--- src/rtl/spi_master_if.sv ---
// Request and pin bundle for spi_master: the sequencer-side request/response signals and the
// four chip-level SPI pins.
interface spi_master_if;
  logic        start;
  logic [7:0]  instr;
  logic [15:0] addr;
  logic [7:0]  wdata;
  logic        busy;
  logic        done;
  logic [7:0]  rdata;
  logic        SCLK;
  logic        MOSI;
  logic        SS;
  logic        MISO;

  modport master (
    input  start, instr, addr, wdata, MISO,
    output busy, done, rdata, SCLK, MOSI, SS
  );

  modport slave (
    output start, instr, addr, wdata, MISO,
    input  busy, done, rdata, SCLK, MOSI, SS
  );
endinterface

--- src/rtl/spi_master.sv ---
// SPI mode-0 initiator: one request shifts a fixed 32-bit frame {instr, addr, wdata} MSB first
// and returns the MISO byte seen during the final data byte.
module spi_master #(
  parameter int unsigned CLK_DIV  = 4,
  parameter int unsigned SS_GUARD = 2
) (
  input  logic         clk,
  input  logic         reset_n,
  spi_master_if.master bus
);

  localparam logic [7:0] DivLast   = 8'(CLK_DIV - 1);
  localparam logic [7:0] GuardLast = 8'(SS_GUARD - 1);

  typedef enum logic [2:0] {
    StIdle,
    StSetup,
    StHigh,
    StLow,
    StHold,
    StGap
  } state_e;

  state_e      state_q;
  logic [7:0]  phase_q;
  logic [4:0]  bit_q;
  logic [31:0] frame_q;
  logic [7:0]  cap_q;
  logic [7:0]  rdata_q;
  logic        sclk_q;
  logic        mosi_q;
  logic        ss_q;
  logic        busy_q;
  logic        done_q;

  logic [7:0]  phase_last;
  logic        phase_end;

  // SCLK half-periods use CLK_DIV; every SS-related interval uses SS_GUARD.
  always_comb begin
    phase_last = GuardLast;
    if (state_q == StHigh || state_q == StLow) begin
      phase_last = DivLast;
    end
  end

  assign phase_end = (phase_q == phase_last);

  always_ff @(posedge clk or negedge reset_n) begin
    if (!reset_n) begin
      state_q <= StIdle;
      phase_q <= 8'd0;
      bit_q   <= 5'd0;
      frame_q <= 32'd0;
      cap_q   <= 8'd0;
      rdata_q <= 8'd0;
      sclk_q  <= 1'b0;
      mosi_q  <= 1'b0;
      ss_q    <= 1'b1;
      busy_q  <= 1'b0;
      done_q  <= 1'b0;
    end else begin
      done_q  <= 1'b0;
      phase_q <= phase_end ? 8'd0 : phase_q + 8'd1;
      unique case (state_q)
        StIdle: begin
          phase_q <= 8'd0;
          if (bus.start) begin
            frame_q <= {bus.instr, bus.addr, bus.wdata};
            mosi_q  <= bus.instr[7];
            ss_q    <= 1'b0;
            busy_q  <= 1'b1;
            bit_q   <= 5'd0;
            state_q <= StSetup;
          end
        end
        StSetup: begin
          if (phase_end) begin
            sclk_q  <= 1'b1;
            cap_q   <= {cap_q[6:0], bus.MISO};
            state_q <= StHigh;
          end
        end
        StHigh: begin
          if (phase_end) begin
            sclk_q <= 1'b0;
            if (bit_q == 5'd31) begin
              state_q <= StHold;
            end else begin
              // Falling edge: present the next frame bit.
              frame_q <= {frame_q[30:0], 1'b0};
              mosi_q  <= frame_q[30];
              bit_q   <= bit_q + 5'd1;
              state_q <= StLow;
            end
          end
        end
        StLow: begin
          if (phase_end) begin
            sclk_q  <= 1'b1;
            cap_q   <= {cap_q[6:0], bus.MISO};
            state_q <= StHigh;
          end
        end
        StHold: begin
          if (phase_end) begin
            ss_q    <= 1'b1;
            done_q  <= 1'b1;
            rdata_q <= cap_q;
            state_q <= StGap;
          end
        end
        StGap: begin
          if (phase_end) begin
            busy_q  <= 1'b0;
            state_q <= StIdle;
          end
        end
        default: state_q <= StIdle;
      endcase
    end
  end

  assign bus.SCLK  = sclk_q;
  assign bus.MOSI  = mosi_q;
  assign bus.SS    = ss_q;
  assign bus.busy  = busy_q;
  assign bus.done  = done_q;
  assign bus.rdata = rdata_q;

endmodule

--- src/flat_wrapper.sv ---
// flat-port wrapper written by rule: the top's interface ports become plain ports
module spi_master_flat 
#(
  parameter int unsigned CLK_DIV  = 4,
  parameter int unsigned SS_GUARD = 2
)
  (clk, reset_n, bus_start, bus_instr, bus_addr, bus_wdata, bus_MISO, bus_busy, bus_done, bus_rdata, bus_SCLK, bus_MOSI, bus_SS);
  spi_master_if bus_i ();
  input  logic clk;
  input  logic reset_n;
  input wire logic [$bits(bus_i.start)-1:0] bus_start;
  input wire logic [$bits(bus_i.instr)-1:0] bus_instr;
  input wire logic [$bits(bus_i.addr)-1:0] bus_addr;
  input wire logic [$bits(bus_i.wdata)-1:0] bus_wdata;
  input wire logic [$bits(bus_i.MISO)-1:0] bus_MISO;
  output wire logic [$bits(bus_i.busy)-1:0] bus_busy;
  output wire logic [$bits(bus_i.done)-1:0] bus_done;
  output wire logic [$bits(bus_i.rdata)-1:0] bus_rdata;
  output wire logic [$bits(bus_i.SCLK)-1:0] bus_SCLK;
  output wire logic [$bits(bus_i.MOSI)-1:0] bus_MOSI;
  output wire logic [$bits(bus_i.SS)-1:0] bus_SS;
  assign bus_i.start = bus_start;
  assign bus_i.instr = bus_instr;
  assign bus_i.addr = bus_addr;
  assign bus_i.wdata = bus_wdata;
  assign bus_i.MISO = bus_MISO;
  assign bus_busy = bus_i.busy;
  assign bus_done = bus_i.done;
  assign bus_rdata = bus_i.rdata;
  assign bus_SCLK = bus_i.SCLK;
  assign bus_MOSI = bus_i.MOSI;
  assign bus_SS = bus_i.SS;
  spi_master #(.CLK_DIV(CLK_DIV), .SS_GUARD(SS_GUARD)) u_core (.clk(clk), .reset_n(reset_n), .bus(bus_i));
endmodule
--- config.mk ---
export PLATFORM = asap7
export DESIGN_NAME = spi_master_flat
export DESIGN_NICKNAME = d
export VERILOG_FILES = /design/src/rtl/spi_master_if.sv /design/src/rtl/spi_master.sv /design/src/flat_wrapper.sv
export SDC_FILE = /design/constraint.sdc
export NUM_CORES = 1
export LEC_CHECK = 0
export ABC_AREA = 1
export ABC_CLOCK_PERIOD_IN_PS = 277
export CAP_MARGIN = 20
export CORE_MARGIN = 1
export CORE_UTILIZATION = 40
export CORNER = TC
export CTS_BUF_LIST = BUFx8_ASAP7_75t_R
export DETAILED_ROUTE_END_ITERATION = 10
export DONT_BUFFER_PORTS = 1
export SYNTH_ARGS = -nofsm -noshare
export SYNTH_HDL_FRONTEND = slang
export SYNTH_SLANG_ARGS = --single-unit
--- constraint.sdc ---
# times in ps, capacitances in fF
create_clock -name clk -period 277 [get_ports clk]
set_input_delay 27.7 -clock clk [delete_from_list [all_inputs] [get_ports clk]]
set_output_delay 27.7 -clock clk [all_outputs]
set_load 0.5 [all_outputs]
# After elaboration in Yosys (flattened, before gate mapping)
# Cells that the tools add are included.
dict set report totals {
  in_bits 36
  out_inout_bits 13
  word_cells 71
  register_bits 68
}
dict set report classes {
  reduce_logical 14
  n_mux 31
  add_sub_neg 2
  n_eq_ne 13
}
# operator count
set op_table {}
lappend op_table {{two-way mux 31 bit} 3}
lappend op_table {{case mux 31 bit (2 select lines)} 1}
lappend op_table {{two-way mux 3 bit} 6}
lappend op_table {{two-way mux 8 bit} 2}
lappend op_table {{two-way mux 5 bit} 3}
lappend op_table {{case mux 3 bit (5 select lines)} 1}
lappend op_table {{case mux 5 bit (2 select lines)} 1}
lappend op_table {{two-way mux 1 bit} 9}
lappend op_table {{AND reduction 3 bit} 3}
lappend op_table {{adder 8 x 1 -> 8 bit, second input constant} 1}
lappend op_table {{equality test 8 x 2 -> 1 bit} 1}
lappend op_table {{inequality test 2 x 1 -> 1 bit, second input constant} 4}
lappend op_table {{case mux 1 bit (2 select lines)} 4}
lappend op_table {{nonzero test 2 bit} 4}
lappend op_table {{equality test 3 x 2 -> 1 bit, second input constant} 2}
lappend op_table {{equality test 3 bit, second input constant} 2}
lappend op_table {{adder 5 x 1 -> 5 bit, second input constant} 1}
lappend op_table {{equality test 5 bit, second input constant} 1}
lappend op_table {{AND reduction 5 bit} 1}
lappend op_table {{inequality test 2 bit, second input constant} 2}
lappend op_table {{AND reduction 2 bit} 2}
lappend op_table {{AND reduction 4 bit} 1}
lappend op_table {{equality test 3 x 1 -> 1 bit, second input constant} 1}
lappend op_table {{logical NOT 3 bit} 1}
lappend op_table {{other kinds (3)} 3}

# Longest topological paths before layout
dict set report logic_depth {
  word_depth 6
  ltp_mapped 9
  mapped_depth_nobuf 7
}

# Least setup slack after synthesis
# No wires, ideal clock.
dict set report synth_timing {
  kind {reg-to-reg}
  startpoint {reg u_core.state_q[2]}
  endpoint {reg u_core.frame_q[19]}
  required_time_ps 249.2
  t_arrival_ps 250.5
  n_path_buf 2
  period_less_slack_ps 278.3
  setup_ps 27.8
  path_slack_ps -1.3
  path_stages_with_launch 7
  cell_sequence {DFFASRHQNx1 > NAND2x2 > NOR2x2 > BUFx2 > BUFx2 > AO21x1 > OAI21x1}
}
dict set report synth_via {
  elab_chain_len 6
  word_cells_on_any_way 12
  cone_classes {6 x eq/ne; 2 x mux; 4 x reduce/logical}
}
# element line
set synth_rtl {}
lappend synth_rtl {{start: declaration} spi_master.sv:24} ;# state_e state_q;
lappend synth_rtl {{start signal: assignment} spi_master.sv:51} ;# state_q <= StIdle;
lappend synth_rtl {{start signal: assignment} spi_master.sv:74} ;# state_q <= StSetup;
lappend synth_rtl {{start signal: assignment} spi_master.sv:81} ;# state_q <= StHigh;
lappend synth_rtl {{equality test 3 x 2 -> 1 bit, on equally long branches} {spi_master.sv:42, spi_master.sv:65}}
lappend synth_rtl {{logical OR 1 bit} spi_master.sv:42} ;# if (state_q == StHigh || state_q == StLow) begin
lappend synth_rtl {{two-way mux 2 bit} spi_master.sv:42}
lappend synth_rtl {{equality test 8 x 2 -> 1 bit} spi_master.sv:47} ;# assign phase_end = (phase_q == phase_last);
lappend synth_rtl {{inequality test 2 x 1 -> 1 bit (no source line)} -}
lappend synth_rtl {{AND reduction 4 bit (no source line)} -}
lappend synth_rtl {{end signal: assignment} spi_master.sv:69} ;# frame_q <= {bus.instr, bus.addr, bus.wdata};
lappend synth_rtl {{end signal: assignment} spi_master.sv:91} ;# frame_q <= {frame_q[30:0], 1'b0};
lappend synth_rtl {{end: declaration} spi_master.sv:27} ;# logic [31:0] frame_q;
# Parallel ways exist; a longest one is shown, timed or not.
# A chain may end at the register's enable or synchronous reset.

# Final worst setup path
# Ends and elaborated chain as after synthesis.

==> impl_metrics.py <==
metrics = {
    "run_status": {
        "status": "finished clean",
    },
    "clock_tree": {
        "cts_sinks": 68,
        "clk_path_buf_depth": 2,
        "cts_buffers": 9,
        "path_clk_slew_ps": 14,
        "cts_root_buf": "BUFx8",
        "htreeDepth": 3,
        "clk_latency_ps": 53,
        "cts_tree": "built",
    },
    "floorplanning": {
        "num_rows": 44,
        "pin_count": 49,
        "fp.dieH_um": 14.1,
        "start_util": 0.408,
        "die_area_um2": 197,
        "fp.dieW_um": 14.1,
        "coreArea_um2": 142,
    },
    "timing": {
        "finalSetupViolations": 0,
        "fin_crit_sh": 0.971,
        "final_max_slew_viol_count": 0,
        "rsz0062_at_grt": "no",
        "hold_viol": 0,
        "finClkSkew_ps": 2.95,
        "clock.fmax_mhz": 3720,
        "timing.slew.headroom": 0.440,
        "period_needed_ps": 269,
        "whs_ps": 5.35,
        "worst_pin_slew_ps": 179,
        "setup_ws_ps": 7.98,
    },
    "worst_setup_path": {
        "cp-start-kind": "register",
        "critical_path_class": "reg2reg",
        "required_ps": 311,
        "end_kind": "register",
        "critPathMaxFanout": 39,
        "arrival_ps": 303,
    },
    "grt": {
        "grt_pass1_wl_mm": 1.64,
        "track_usage": 0.0647,
        "grt-ovfl-total": 0,
        "grt_pass1_vias": 3705,
        "grt_max_degree": 69,
    },
    "pwr": {
        "power_density_nw_per_um2": 23400,
        "p_total_mw": 1.62,
        "p_leak_nw": 45.8,
        "peakVddDrop_uv": 5830,
    },
    "route": {
        "drt-m2-wl_um": 400,
        "drt_iter0_drc": 82,
        "drcViolationCount": 0,
        "dr.pass1.iters": 4,
        "routed_wl_um": 986,
        "dr_wl_m4_um": 51,
        "drtAntennaViolNets": 0,
        "route.m3.wl_um": 486,
        "routed_via_density": 6.00,
        "via_count": 3829,
        "wl_per_cell_um": 1.55,
    },
    "finish": {
        "final_cell_area_um2": 69.2,
        "ff_latch_area_um2": 25.8,
        "fillers": 780,
        "syn_to_final_growth_pct": 19.1,
        "nNetsFinal": 582,
        "multi_input_area_um2": 26.1,
        "drive_above_1_share": 0.176,
        "final_common_cell": "OAI21x1",
        "layout_common_cells": "96 x OAI21x1, 73 x INVx1, 68 x DFFASRHQNx1, 68 x TIEHIx1, 53 x NOR2x1",
        "num_antenna_cells": 0,
    },
    "worst_hold_path": {
        "hold_path_class": "in2reg",
    },
    "placed_design": {
        "place.port_buffers": 0,
        "pre_cts_ws_ps": -0.0401,
        "dp_hpwl_um": 678,
        "gp_congestion": 0.546,
        "dpl-instance-area_um2": 63.9,
    },
    "synth": {
        "yosys_warnings": 1,
        "synth_area_um2": 58.1,
        "syn_inst": 419,
        "synth_cell_types": 26,
        "avgSynthCellArea_um2": 0.139,
        "synth-seq-area-share": 0.444,
        "synth.ff_latch_count": 68,
    },
    "flow_run": {
        "cap_violations": 0,
    },
}
==> path summary, 6_finish.rpt <==
kind	startpoint	end	slack, ps	cells after the start
worst max-delay path	u_core.state_q[2]	u_core.frame_q[19]	8	7
worst min register to register	u_core.cap_q[2]	u_core.cap_q[3]	53	1
max in group asynchronous	reset_n	u_core.bus.SS	164	3
worst max register to register	u_core.state_q[2]	u_core.frame_q[19]	8	7
min in group asynchronous	reset_n	u_core.bus.MOSI	5	3
worst min-delay path	bus_start	u_core.bus.SS	5	3
==> sequential cells by signal (all words and copies together) (netlist names) <==
signal / cells
u_core.bit_q: 5
u_core.cap_q: 8
u_core.bus.rdata: 8
u_core.frame_q: 31
u_core.bus.SS: 1
u_core.state_q: 3
u_core.phase_q: 8
u_core.bus.MOSI: 1
u_core.bus.done: 1
u_core.bus.busy: 1
u_core.bus.SCLK: 1
==> report_power, final <==
group / internal, mW / switching (mW) / leakage [nW]
sequential: 0.422 / 0.0750 / 11.0
combinational: 0.337 / 0.547 / 32.0
clock: 0.137 / 0.103 / 2.78
total: 0.896 / 0.725 / 45.8
==> critical path: stages (launching register included) <==
cell and delay, ps:
DFFASRHQNx1 54, BUFx3 26, NAND2x2 16, NOR2x2 25, BUFx6f 34, NOR2x1 25, AO21x1 28, OAI21x1 12
==> metal layers <==
metal,part of all wire,track usage
M6,0,0
M2,0.41,0.144
M5,0.048,0.0294
M3,0.49,0.128
M4,0.052,0.0162
M7,0,0
==> cell usage after synthesis <==
cell type    number  area share
NAND2x1          33       0.050
INVx3             1      0.0013
NAND3x1           2      0.0055
NAND2x2           4       0.010
BUFx6f            3      0.0075
OR3x1             2      0.0030
OAI21x1          96        0.19
BUFx2            10       0.013
AOI21x1           7       0.014
AND3x1            9       0.014
INVx4             1      0.0015
AND2x2            3      0.0045
BUFx12f           5       0.023
XOR2x2            1      0.0028
INVx1            71       0.053
BUFx4f            3      0.0060
NOR2x2            2      0.0050
AO21x1           39       0.059
DFFASRHQNx1      68        0.44
NOR3x1            1      0.0028
XOR2x1            1      0.0030
NOR2x1           53       0.080
OA21x2            1      0.0018
OAI22x1           1      0.0025
BUFx3             1      0.0015
TIEHIx1           1     0.00075
==> timing repair <==
action,CTS,global route
setup endpoints to repair,0,24
hold buffers,38,2
hold endpoints to repair,103,2
setup buffers,0,2
==> cells by family after synthesis <==
family | synth area share
and+or+nand+nor | 0.174
AOI/OAI and AO/OA | 0.270
DFF | 0.444
buffers and inverters | 0.106
other | 0.000753
xor gates and xnor gates | 0.00577
==> final cells by class <==
| class | count | area share |
|---|---|---|
| tap | 88 | 0.0371 |
| sequential | 68 | 0.373 |
| timing repair buffer | 71 | 0.0921 |
| clock inverter | 4 | 0.00295 |
| clock buffer | 11 | 0.0278 |
| multi-input combinational | 255 | 0.377 |
| inverter | 73 | 0.0472 |
| tie | 68 | 0.0430 |
==> per-stage QoR <==
stage | setup TNS, ps | std cells | utilization
floorplan | -0.321 | 486 | -
CTS | 0 | 634 | 0.484
global route | 0 | 638 | 0.486
finish | 0 | 638 | 0.486
global placement | 0 | 581 | 0.449
detailed placement | -0.0401 | 581 | 0.449
No activity file was read; power rests on OpenSTA's default activity.
